==> config.mk <==
export PLATFORM = asap7
export DESIGN_NAME = otter_hazard_ctrl
export DESIGN_NICKNAME = d
export VERILOG_FILES = /design/src/rtl/otter_hazard_pkg.sv /design/src/rtl/otter_sat_counter.sv /design/src/rtl/otter_hazard_ctrl.sv
export SDC_FILE = /design/constraint.sdc
export NUM_CORES = 1
export LEC_CHECK = 0
export ABC_AREA = 1
export BUFFER_PORTS_ARGS = -buffer_cell BUFx2_ASAP7_75t_R
export CAP_MARGIN = 25
export CORE_ASPECT_RATIO = 0.7
export CORE_MARGIN = 1
export CORE_UTILIZATION = 40
export CORNER = WC
export DETAILED_ROUTE_END_ITERATION = 6
export PLACE_DENSITY_LB_ADDON = 0.3
export SETUP_SLACK_MARGIN = 2.0
export SKIP_CTS_REPAIR_TIMING = 1
export SLEW_MARGIN = 0
export SYNTH_ARGS = -nofsm -noshare
export SYNTH_HDL_FRONTEND = slang
export SYNTH_SLANG_ARGS = --single-unit
==> constraint.sdc <==
# times in ps, capacitances in fF
create_clock -name CLK -period 990 [get_ports CLK]
set_input_delay 99 -clock CLK [delete_from_list [all_inputs] [get_ports CLK]]
set_output_delay 99 -clock CLK [all_outputs]
set_load 0.5 [all_outputs]
==> src/rtl/otter_hazard_pkg.sv <==
// Shared types and helpers for the OTTER hazard / forwarding controller.
package otter_hazard_pkg;

  typedef enum logic [1:0] {
    FWD_RF  = 2'd0,
    FWD_MEM = 2'd1,
    FWD_WB  = 2'd2
  } fwd_sel_t;

  typedef enum logic [1:0] {
    IDLE,
    WAIT,
    ERR
  } dmem_state_t;

  function automatic logic writer_match(
    input logic       valid,
    input logic       reg_write,
    input logic [4:0] rd,
    input logic [4:0] src,
    input logic       used
  );
    return valid && reg_write && (rd != 5'd0) && (rd == src) && used;
  endfunction

endpackage

==> src/rtl/otter_sat_counter.sv <==
// Saturating up-counter clocked on the pipeline's falling edge.
module otter_sat_counter #(
  parameter int unsigned WIDTH = 32
) (
  input  logic             clk,
  input  logic             rst_n,
  input  logic             clear,
  input  logic             inc,
  output logic [WIDTH-1:0] count
);

  always_ff @(negedge clk or negedge rst_n) begin
    if (!rst_n) begin
      count <= '0;
    end else if (clear) begin
      count <= '0;
    end else if (inc && (count != '1)) begin
      count <= count + WIDTH'(1);
    end
  end

endmodule

==> src/rtl/otter_hazard_ctrl.sv <==
// Hazard, forwarding, stall and DMEM-wait controller for the five-stage OTTER pipeline.
module otter_hazard_ctrl
  import otter_hazard_pkg::*;
#(
  parameter bit          FWD_EN  = 1'b1,
  parameter int unsigned TIMEOUT = 255,
  parameter int unsigned CNT_W   = 32
) (
  input  logic             CLK,
  input  logic             RST_N,
  input  logic             DE_VALID,
  input  logic             DE_RS1_USED,
  input  logic             DE_RS2_USED,
  input  logic [4:0]       DE_RS1_ADDR,
  input  logic [4:0]       DE_RS2_ADDR,
  input  logic             EX_VALID,
  input  logic             EX_REG_WRITE,
  input  logic             EX_IS_LOAD,
  input  logic [4:0]       EX_RD_ADDR,
  input  logic             EX_BR_TAKEN,
  input  logic             MEM_VALID,
  input  logic             MEM_REG_WRITE,
  input  logic [4:0]       MEM_RD_ADDR,
  input  logic             DMEM_REQ,
  input  logic             DMEM_ACK,
  output logic             PC_HOLD,
  output logic             EX_BUBBLE,
  output logic             FLUSH_IF,
  output logic             FLUSH_DE,
  output logic             PIPE_HOLD,
  output logic [1:0]       FWD_A_SEL,
  output logic [1:0]       FWD_B_SEL,
  output logic             MEM_ERR,
  output logic [CNT_W-1:0] STALL_CNT,
  output logic [CNT_W-1:0] FLUSH_CNT
);

  logic        rst_meta, rst_sync_n;
  logic        ex_m1, ex_m2, mem_m1, mem_m2;
  logic        stall, flush, bubble, pc_hold, dmem_hold;
  fwd_sel_t    fa_q, fb_q, fa_nx, fb_nx;
  dmem_state_t state, state_nx;
  logic [31:0] wait_cnt, wait_cnt_nx;
  logic        mem_err_q;

  // Asynchronous assert, release aligned to the falling edge used by all state here.
  always_ff @(negedge CLK or negedge RST_N) begin
    if (!RST_N) {rst_meta, rst_sync_n} <= '0;
    else        {rst_meta, rst_sync_n} <= {1'b1, rst_meta};
  end

  always_comb begin
    ex_m1  = writer_match(EX_VALID, EX_REG_WRITE, EX_RD_ADDR, DE_RS1_ADDR, DE_VALID && DE_RS1_USED);
    ex_m2  = writer_match(EX_VALID, EX_REG_WRITE, EX_RD_ADDR, DE_RS2_ADDR, DE_VALID && DE_RS2_USED);
    mem_m1 = writer_match(MEM_VALID, MEM_REG_WRITE, MEM_RD_ADDR, DE_RS1_ADDR, DE_VALID && DE_RS1_USED);
    mem_m2 = writer_match(MEM_VALID, MEM_REG_WRITE, MEM_RD_ADDR, DE_RS2_ADDR, DE_VALID && DE_RS2_USED);
  end

  // Hold beats branch flush, which beats load-use / RAW stall.
  always_comb begin
    if (FWD_EN) stall = (ex_m1 || ex_m2) && EX_IS_LOAD;
    else        stall = ex_m1 || ex_m2 || mem_m1 || mem_m2;
    flush   = EX_BR_TAKEN && !dmem_hold;
    bubble  = stall && !dmem_hold && !flush;
    pc_hold = dmem_hold || (stall && !flush);
  end

  always_comb begin
    fa_nx = FWD_RF;
    fb_nx = FWD_RF;
    if (FWD_EN) begin
      if (ex_m1)       fa_nx = FWD_MEM;
      else if (mem_m1) fa_nx = FWD_WB;
      if (ex_m2)       fb_nx = FWD_MEM;
      else if (mem_m2) fb_nx = FWD_WB;
    end
  end

  always_ff @(negedge CLK or negedge rst_sync_n) begin
    if (!rst_sync_n) begin
      fa_q <= FWD_RF;
      fb_q <= FWD_RF;
    end else if (!dmem_hold) begin
      fa_q <= (bubble || flush) ? FWD_RF : fa_nx;
      fb_q <= (bubble || flush) ? FWD_RF : fb_nx;
    end
  end

  // DMEM wait FSM: state register.
  always_ff @(negedge CLK or negedge rst_sync_n) begin
    if (!rst_sync_n) begin
      state     <= IDLE;
      wait_cnt  <= '0;
      mem_err_q <= 1'b0;
    end else begin
      state     <= state_nx;
      wait_cnt  <= wait_cnt_nx;
      mem_err_q <= mem_err_q || (state_nx == ERR);
    end
  end

  // wait_cnt counts hold cycles already spent, so the cycle reaching TIMEOUT is the last held one.
  always_comb begin
    state_nx    = state;
    wait_cnt_nx = wait_cnt;
    case (state)
      IDLE, WAIT: begin
        if (dmem_hold) begin
          wait_cnt_nx = wait_cnt + 32'd1;
          if ((TIMEOUT != 0) && (wait_cnt_nx >= TIMEOUT)) begin
            state_nx    = ERR;
            wait_cnt_nx = '0;
          end else begin
            state_nx = WAIT;
          end
        end else begin
          state_nx    = IDLE;
          wait_cnt_nx = '0;
        end
      end
      ERR:     state_nx = IDLE;
      default: state_nx = IDLE;
    endcase
  end

  always_comb begin
    dmem_hold = (state != ERR) && MEM_VALID && DMEM_REQ && !DMEM_ACK;
  end

  assign PC_HOLD   = rst_sync_n && pc_hold;
  assign EX_BUBBLE = rst_sync_n && bubble;
  assign FLUSH_IF  = rst_sync_n && flush;
  assign FLUSH_DE  = rst_sync_n && flush;
  assign PIPE_HOLD = rst_sync_n && dmem_hold;
  assign FWD_A_SEL = fa_q;
  assign FWD_B_SEL = fb_q;
  assign MEM_ERR   = mem_err_q;

  otter_sat_counter #(.WIDTH(CNT_W)) u_stall_cnt (
    .clk   (CLK),
    .rst_n (rst_sync_n),
    .clear (1'b0),
    .inc   (PC_HOLD),
    .count (STALL_CNT)
  );

  otter_sat_counter #(.WIDTH(CNT_W)) u_flush_cnt (
    .clk   (CLK),
    .rst_n (rst_sync_n),
    .clear (1'b0),
    .inc   (FLUSH_IF),
    .count (FLUSH_CNT)
  );

endmodule

After elaboration in Yosys (flattened, before gate mapping)
Index checks and enable logic that the tools add are counted.

word-level totals
  register bits after elaboration = 105
  output and inout bits = 74

operators by class
  add/subtract/negate cells = 3
  $lt $le $gt $ge = 1
  eq/ne operators = 9
  multiplexer cells = 11
  reductions and logical operators = 39

operator list
  cell                                                  count
  adder 32 x 1 -> 32 bit, second input constant         3
  2-to-1 mux 32 bit                                     2
  != test 32 bit, second input constant                 2
  >= comparator 32 x 8 -> 1 bit, second input constant  1
  logical AND 1 bit                                     28
  equality test 5 bit                                   4
  2-to-1 mux 2 bit                                      9
  nonzero test 5 bit                                    2
  logical OR 1 bit                                      4
  zero test 1 bit                                       3
  equality test 2 x 1 -> 1 bit, second input constant   1
  equality test 2 bit, second input constant            1
  zero test 2 bit                                       1
  != test 2 bit, second input constant                  1
  OR reduction 2 bit                                    1

Depth between registers and ports, before layout
Gate-level depths: netlist (run 1).

  depth after elaboration = 11
  gate-level depth with buffers = 12
  mapped depth without buffers = 11

Hierarchy
A second synthesis (run 1) with hierarchy kept.

unflattened totals
  cells, all modules = 785
  area, all modules = 100.719 sq um

modules (own cells, without submodules)
  module             instances  cells each  area an instance (sq um)  seq. area each (sq um)
  otter_sat_counter  2          303         39.031                    12.131
  otter_hazard_ctrl  1          179         22.657                    6.444

==> results of run 1 <==
[layer usage]
layer	GRT usage, %	vias to the layer above	wire length (um)
M5	3.237	0	61
M6	0	0	0
M4	4.670	108	210
M7	0	-	0
M3	13.65	341	726
M2	17.04	3151	598
M1	-	2352	-
[worst max-delay path, cell delays in order (launching register included)]
cell	delay, ps
DFFASRHQNx1	95
OAI21x1	30
OA21x2	49
NOR2x1	26
AOI21x1	40
BUFx6f	38
INVx4	11
BUFx6f	23
[power by group through the flow]
stage / clock, W / combinational [W] / sequential (W)
final: 0.0000952 / 0.0000900 / 0.0000907
after floorplan: 0.0000143 / 0.0000665 / 0.0000903
after detailed placement: 0.0000143 / 0.0000894 / 0.0000918
after CTS: 0.0000967 / 0.0000900 / 0.0000907
after global routing: 0.000105 / 0.0000952 / 0.0000918
after global placement: 0.0000143 / 0.0000880 / 0.0000915
[through the flow]
stage | std cells | setup WS [ps] | power [W]
global placement | 880 | -7.072 | 0.0001937
CTS | 976 | -92.46 | 0.0002774
global route | 984 | -64.17 | 0.0002916
finish | 984 | -41.65 | 0.0002759
detailed placement | 880 | -14.26 | 0.0001955
floorplan | 659 | -7.704 | 0.0001710
[kinds of logic after synthesis]
group                    after synthesis  share of synthesized area [%]
AND/OR/NAND/NOR                      230                          28.08
AO/OA/AOI/OAI                         90                          13.34
flip-flops                            81                          39.12
adder cells (fa/ha/maj)                1                         0.1672
buffers and inverters                116                          7.188
XOR/XNOR                              59                          12.05
other                                  1                        0.05572
[cell type report]
cell class	count	area share (%)
well taps	86	2.457
flip-flops and latches	81	30.08
clock inverters	85	4.085
multi-input cells	380	41.48
repair buffers	152	11.67
tie cells	82	3.514
clock buffers	12	1.957
inverters	106	4.756
[synthesized netlist by cell type, types with 4 or more instances]
cell | instances | area (um2)
AND2x2 | 26 | 2.274
AND3x1 | 28 | 2.449
AND4x1 | 8 | 0.8165
AND5x1 | 4 | 0.4666
AO21x1 | 9 | 0.7873
AOI21x1 | 29 | 3.383
AOI22x1 | 6 | 0.8748
BUFx3 | 4 | 0.3499
DFFASRHQNx1 | 81 | 30.71
INVx1 | 104 | 4.549
NAND2x1 | 61 | 5.336
NAND3x1 | 8 | 1.283
NOR2x1 | 72 | 6.299
NOR2x2 | 5 | 0.7290
NOR3x1 | 5 | 0.8019
OA21x2 | 12 | 1.225
OAI21x1 | 23 | 2.683
OAI22x1 | 7 | 1.021
OR3x1 | 4 | 0.3499
XNOR2x2 | 7 | 1.123
XOR2x2 | 52 | 8.340
[final timing paths]
path                                                       start                           endpoint  depth (start not counted)
worst max register to register  u_flush_cnt.count[1]$_DFFE_NN0P_   u_flush_cnt.count[3]$_DFFE_NN0P_                         12
worst min register to register                rst_meta$_DFF_NN0_               rst_sync_n$_DFF_NN0_                          1
max in group asynchronous                                  RST_N                 rst_meta$_DFF_NN0_                          1
worst max-delay path                          state[1]$_DFF_NN0_                            PC_HOLD                          7
min in group asynchronous                   rst_sync_n$_DFF_NN0_  u_flush_cnt.count[11]$_DFFE_NN0P_                          1
worst min-delay path                          rst_meta$_DFF_NN0_               rst_sync_n$_DFF_NN0_                          1
[registers in the layout (all words and copies together) (netlist names)]
register	cells
u_flush_cnt.count	32
u_stall_cnt.count	32
wait_cnt	8
FWD_A_SEL	2
FWD_B_SEL	2
state	2
MEM_ERR	1
rst_meta	1
rst_sync_n	1
==> impl_metrics.yaml, run 1 <==
critical_path:
  required_ps: 891
  endpoint_kind: "output port"
  r2r_slack_ps: 333
  cp_data_arrival_time_ps: 933
  path_class: "reg -> out"
  path_max_fanout: 3
  critPathLaunchType: "register"
synthesis:
  synth.cell_area_um2: 78.50
  yosysSeqAreaShare_pct: 39.12
  synthFlopType: "DFFASRHQNx1"
  yosysWarnings: 1
  synthCells: 578
  synth_async_sr_flop_share_pct: 100.0
  syn_avg_cell_area_um2: 0.1358
  synth-seq-cells: 81
  yosysUniqueCellTypes: 35
layout:
  n_fill_cell: 1058
  nNetsFinal: 926
  fin_util_pct: 52.69
  multi_input_area_um2: 42.34
  layout_commonest_cell: "INVx1"
  synthToLayoutAreaGrowth_pct: 30.03
  regArea_um2: 30.71
  most-common-layout-cells: "INVx1, BUFx2, TIEHIx1, DFFASRHQNx1, NOR2x1"
  stdcell_area_um2: 102.1
  num_antenna_cells: 0
  drive_gt1_share_pct: 32.52
global_routing:
  grt_pass1_wl_mm: 2.622
  grt_pass1_vias: 5894
  grtUsageTotal_pct: 7.761
  overflow: 0
  grt_max_degree: 66
drt:
  routed_wl_mm: 1.597
  first_pass_iters: 2
  via_per_inst: 6.049
  drt_iter0_drc: 123
  wl_per_cell_um: 1.623
  ant_nets: 0
  num_vias: 5952
  drcViolationCount: 0
cts:
  cts_made_buffers: 9
  cts_sinks: 81
  cts_buffer_depth: 2
  clkTransAtPathRegs_ps: 20
  cts_tree: "done"
  insertion_delay_ps: 126
  htree_levels: 3
  clockRootBuffer: "BUFx4"
power:
  switching_share_pct: 38.89
  pwr-share-clk_pct: 34.5
  power_density_mw_per_mm2: 2703
  switchingPower_w: 0.0001073
  vdd_drop_max_uv: 2790
  power_frac_seq_pct: 32.9
  p_leak_nw: 1104
  p_int_w: 0.0001675
  p_comb_share_pct: 32.6
floorplanning:
  num_rows: 43
  dieArea_um2: 257.2
  start_util_pct: 40.52
  core-area_um2: 193.7
  die_h_um: 13.72
  dieWidth_um: 18.74
  ios: 107
placement:
  dp_hpwl_mm: 1.285
  port_buffers: 106
  routabilityCongestion: 0.5761
  dpl_cell_area_um2: 94.99
sta:
  hold-worst-slack_ps: 65.71
  rsz0062_at_grt: "yes"
  tightestPinTransition_ps: 195.1
  setup_viol: 2
  slew_headroom_pct: 39.04
  clock-skew-final_ps: 10.36
  finalSetupTns_ps: -73.42
  finalHoldViolations: 0
  fin_ws_ps: -41.65
  slew_viol_final: 0
run:
  maxCapViolations: 0
run_status:
  violations: "setup timing"
  status: "complete, but fails checks"
worst_hold_path:
  min_path_type: "reg -> reg"
Note: power is estimated with default switching activity, not from simulation.
==> inputs of run 2 (changes only) <==
- CORE_UTILIZATION: 40 -> 57
- REMOVE_ABC_BUFFERS: default -> 1
==> run 2 against run 1 <==
  * The run still ends with setup timing unresolved
  * Worst setup slack got worse by 4.8 ps
  * Cell area fell by 0.24%
  * Sequential share of layout area rose by 0.073 points
  * Via count rose by 1.2%
  * First-iteration DRC count rose by 52%
  * Clock skew rose by 1.0 ps
  * Worst hold slack got worse by 3.3 ps
  * Global-route usage rose by 2.3 points
  * Die area fell by 26%
  * Largest cell class unchanged
  * Utilization rose by 22 points
  * Combinational power fell by 1%
  * Largest power group unchanged
==> impl_metrics.yaml, run 2 (synthesized netlist as in run 1, its figures left out) <==
floorplanning:
  die_h_um: 11.82
  core-area_um2: 135.9
  start_util_pct: 57.74
  num_rows: 36
  ios: 107
  dieWidth_um: 16.03
  dieArea_um2: 189.4
sta:
  finalHoldViolations: 0
  tightestPinTransition_ps: 212.5
  clock-skew-final_ps: 11.37
  slew_viol_final: 0
  slew_headroom_pct: 33.59
  rsz0062_at_grt: "yes"
  setup_viol: 4
  fin_ws_ps: -46.46
critical_path:
  cp_data_arrival_time_ps: 937
  path_delay_family: "compound AO/OA/AOI/OAI gates"
  crit_chain: "OAI21x1 > OA21x2 > BUFx6f > NOR2x2 > AOI21x1 > BUFx3 > INVx2 > BUFx3"
  crit_start: "state[1]$_DFF_NN0_"
  r2r_end: "u_flush_cnt.count[5]$_DFFE_NN0P_"
  path_max_fanout: 4
  endpoint_kind: "output port"
  critPathLaunchType: "register"
  reg2reg_from: "u_flush_cnt.count[1]$_DFFE_NN0P_"
  critPathSlowestCell: "DFFASRHQNx1"
  max_stage_delay_ps: 97
  required_ps: 891
  path_depth: 8
  cp_common_cell: "BUFx3"
  reg2regPathDepth: 12
  r2r_slack_ps: 374
  crit_buf_inv: 4
  path_class: "reg -> out"
cts:
  cts_buffer_depth: 2
  clockRootBuffer: "BUFx4"
  cts_sinks: 81
  cts_made_buffers: 9
  htree_levels: 3
  insertion_delay_ps: 126
  clkTransAtPathRegs_ps: 20
  cts_tree: "done"
layout:
  synthToLayoutAreaGrowth_pct: 29.72
  layout_commonest_cell: "INVx1"
  stdcell_area_um2: 101.8
  most-common-layout-cells: "INVx1, BUFx2, TIEHIx1, DFFASRHQNx1, NOR2x1"
  top_regs: "u_flush_cnt.count x32, u_stall_cnt.count x32, wait_cnt x8"
  nNetsFinal: 927
  fin_util_pct: 74.90
  drive_gt1_share_pct: 32.26
  num_antenna_cells: 0
drt:
  routed_wl_mm: 1.539
  ant_nets: 0
  via_per_inst: 6.204
  first_pass_iters: 4
  num_vias: 6024
  drt_iter0_drc: 187
  drcViolationCount: 0
  wl_per_cell_um: 1.585
power:
  vdd_drop_max_uv: 1350
  p_leak_nw: 1086
  total_power_w: 0.0002879
  power_density_mw_per_mm2: 2828
run_status:
  status: "complete, but fails checks"
  violations: "setup timing"
run:
  maxCapViolations: 0
global_routing:
  grt_max_degree: 69
  grt_pass1_wl_mm: 2.541
  grt_pass1_vias: 5878
  overflow: 0
  grtUsageTotal_pct: 10.06
worst_hold_path:
  min_delay_path_depth: 1
  min_path_type: "reg -> reg"
  min_from: "rst_meta$_DFF_NN0_"
  min_to: "rst_sync_n$_DFF_NN0_"
placement:
  dpl_worst_slack_ps: -26.50
  port_buffers: 106
  dpl_cell_area_um2: 93.79
  routabilityCongestion: 0.6063
  dp_hpwl_mm: 1.205
run 2: cell count changes in the layout (fill, tap and decap cells not counted), sizes merged:
cell,previous run,this run
BUF,164,166
INV,190,188
CKINVDC,1,2
run 2: layout make-up:
cell class                 instances  area, um2
clock inverter                    84      4.257
sequential                        81      30.71
tap                               72      2.100
clock buffer                      13      2.668
timing repair buffer             153      11.50
multi-input combinational        380      42.22
fill                             700      34.12
tie                               82      3.587
inverter                         106      4.782
run 2: layer usage:
metal	GRT usage [%]	routed length [um]	vias to the layer above	part of all wire, %
M5	4.548	76	0	4.9
M7	0	0	-	0
M1	-	-	2354	-
M4	4.377	191	102	12
M2	22.56	566	3143	37
M3	18.48	704	425	46
M6	0	0	0	0
run 2: report_power, final:
part / internal (W) / switching (W)
combinational: 0.0000451 / 0.0000428
sequential: 0.0000765 / 0.0000141
clock: 0.0000576 / 0.0000507
run 2: metrics by stage:
step / instances / hold WS (ps) / TNS [ps]
finish: 971 / 62.37 / -121.1
global route: 971 / 65.99 / -201.7
CTS: 959 / 62.34 / -362.2
detailed placement: 863 / 68.86 / -407.4
global placement: 863 / 68.19 / -233.4
floorplan: 650 / 67.23 / -8139
run 2: worst max path at each step:
| stage | end | slack, ps |
|---|---|---|
| after floorplan | FLUSH_DE | -312 |
| final | PC_HOLD | -46 |
| after detailed placement | u_stall_cnt.count[13]$_DFFE_NN0P_ | -27 |
| after CTS | PC_HOLD | -106 |
| after global placement | u_stall_cnt.count[9]$_DFFE_NN0P_ | -20 |
| after global routing | PC_HOLD | -66 |
==> inputs of run 3 (changes only) <==
- TNS_END_PERCENT: default -> 5
==> run 3 against run 2 <==
  * Largest cell class unchanged
  * Worst setup slack got worse by 7.5 ps
  * Clock skew about the same
  * Clock-buffer cell count unchanged
  * Largest power group unchanged
  * Critical endpoint unchanged
  * Flip-flop and latch count did not move
  * Highest routed layer unchanged
  * Worst hold slack about the same
  * The flow still finishes with violations (setup timing)
  * Utilization shrank 0.16 points
  * Non-clock buffer count decreased by 5
  * Critical path depth is the same
==> impl_metrics.yaml, run 3 (synthesized netlist as in run 1, its figures left out) <==
run_status:
  status: "complete, but fails checks"
  violations: "setup timing"
cts:
  htree_levels: 3
  cts_tree: "done"
  insertion_delay_ps: 126
  cts_buffer_depth: 2
  clkTransAtPathRegs_ps: 20
  clockRootBuffer: "BUFx4"
  cts_sinks: 81
  cts_made_buffers: 9
sta:
  setup_viol: 4
  finalSetupTns_ps: -170.4
  fin_ws_ps: -54.01
  tightestPinTransition_ps: 210.3
  finalHoldViolations: 0
  slew_viol_final: 0
  rsz0062_at_grt: "yes"
  slew_headroom_pct: 34.27
  clock-skew-final_ps: 11.42
global_routing:
  overflow: 0
  grtUsageTotal_pct: 10.06
  grt_max_degree: 69
  grt_pass1_wl_mm: 2.541
  grt_pass1_vias: 5878
critical_path:
  critPathLaunchType: "register"
  path_class: "reg -> out"
  max_stage_delay_ps: 97
  required_ps: 891
  path_max_fanout: 4
  crit_chain: "OAI21x1 > OA21x2 > BUFx6f > NOR2x2 > AOI21x1 > BUFx3 > INVx2 > BUFx3"
  endpoint_kind: "output port"
  critPathSlowestCell: "DFFASRHQNx1"
  cp_common_cell: "BUFx3"
  cp_data_arrival_time_ps: 945
  path_delay_family: "compound AO/OA/AOI/OAI gates"
  crit_buf_inv: 4
layout:
  multi_input_area_um2: 42.22
  regArea_um2: 30.71
  n_fill_cell: 706
  most-common-layout-cells: "INVx1, BUFx2, TIEHIx1, DFFASRHQNx1, NOR2x1"
  top_regs: "u_flush_cnt.count x32, u_stall_cnt.count x32, wait_cnt x8"
  fin_util_pct: 74.74
  synthToLayoutAreaGrowth_pct: 29.44
  nNetsFinal: 922
  num_antenna_cells: 0
  drive_gt1_share_pct: 31.88
  layout_commonest_cell: "INVx1"
worst_hold_path:
  min_path_type: "reg -> reg"
floorplanning:
  dieArea_um2: 189.4
  dieWidth_um: 16.03
  num_rows: 36
  start_util_pct: 57.74
  core-area_um2: 135.9
  die_h_um: 11.82
  ios: 107
drt:
  first_pass_iters: 4
  drcViolationCount: 0
  via_per_inst: 6.218
  routed_wl_mm: 1.533
  ant_nets: 0
  num_vias: 6007
  drt_iter0_drc: 164
  wl_per_cell_um: 1.587
placement:
  routabilityCongestion: 0.6063
  dp_hpwl_mm: 1.205
  port_buffers: 106
power:
  p_leak_nw: 1085
  power_density_mw_per_mm2: 2832
  vdd_drop_max_uv: 1349
run:
  maxCapViolations: 0
run 3: cell count changes in the layout (fill, tap and decap cells not counted):
cell,before,now
BUFx2,145,138
BUFx6f,3,5
run 3: per-stage QoR:
stage          worst slack (ps)  hold WS [ps]  instances  power [W]  instance area [um2]
2_1_floorplan            -312.2         67.23        650  0.0001707                81.14
3_3_place_gp             -19.53         68.19        863  0.0001928                93.79
3_5_place_dp             -26.50         68.86        863  0.0001944                93.79
4_1_cts                  -105.6         62.34        959  0.0002885                100.7
5_1_grt                  -74.87         65.99        966  0.0003019                101.6
6_report                 -54.01         62.39        966  0.0002878                101.6
run 3: worst reg2reg max path: cells and delay by family (launching register included):
family / cells / stage delay (ps)
DFF: 1 / 107
AOI/OAI and AO/OA: 2 / 73
buffers and inverters: 1 / 71
and+or+nand+nor: 8 / 327
run 3: path summary, 6_finish.rpt:
path	start	end	slack (ps)	cells after the start
hold / removal	rst_meta$_DFF_NN0_	rst_sync_n$_DFF_NN0_	62	1
setup / recovery	state[1]$_DFF_NN0_	PC_HOLD	-54	8
max in group asynchronous	RST_N	rst_sync_n$_DFF_NN0_	512	1
min in group asynchronous	rst_sync_n$_DFF_NN0_	wait_cnt[7]$_DFFE_NN0P_	135	2
setup reg to reg	u_stall_cnt.count[4]$_DFFE_NN0P_	u_stall_cnt.count[13]$_DFFE_NN0P_	375	11
hold reg to reg	rst_meta$_DFF_NN0_	rst_sync_n$_DFF_NN0_	62	1
run 3: cell type report:
| class | instances | area share [%] |
|---|---|---|
| multi-input combinational | 380 | 41.56 |
| tie | 82 | 3.530 |
| timing repair buffer | 148 | 11.11 |
| clock buffer | 13 | 2.626 |
| clock inverter | 84 | 4.190 |
| tap | 72 | 2.066 |
| sequential | 81 | 30.22 |
| inverter | 106 | 4.707 |
run 3: layer usage:
layer | global-route usage (%) | routed length [um] | up-vias
M1 | - | - | 2344
M2 | 22.56 | 570 | 3145
M3 | 18.48 | 704 | 419
M4 | 4.377 | 184 | 99
M5 | 4.548 | 74 | 0
M6 | 0 | 0 | 0
M7 | 0 | 0 | -
run 3: where the power goes:
part,leakage (nW),switching (W),internal (W)
Sequential,184,0.0000142,0.0000765
Clock,87.9,0.0000506,0.0000576
Combinational,813,0.0000427,0.0000450
Total,1090,0.000107,0.000179
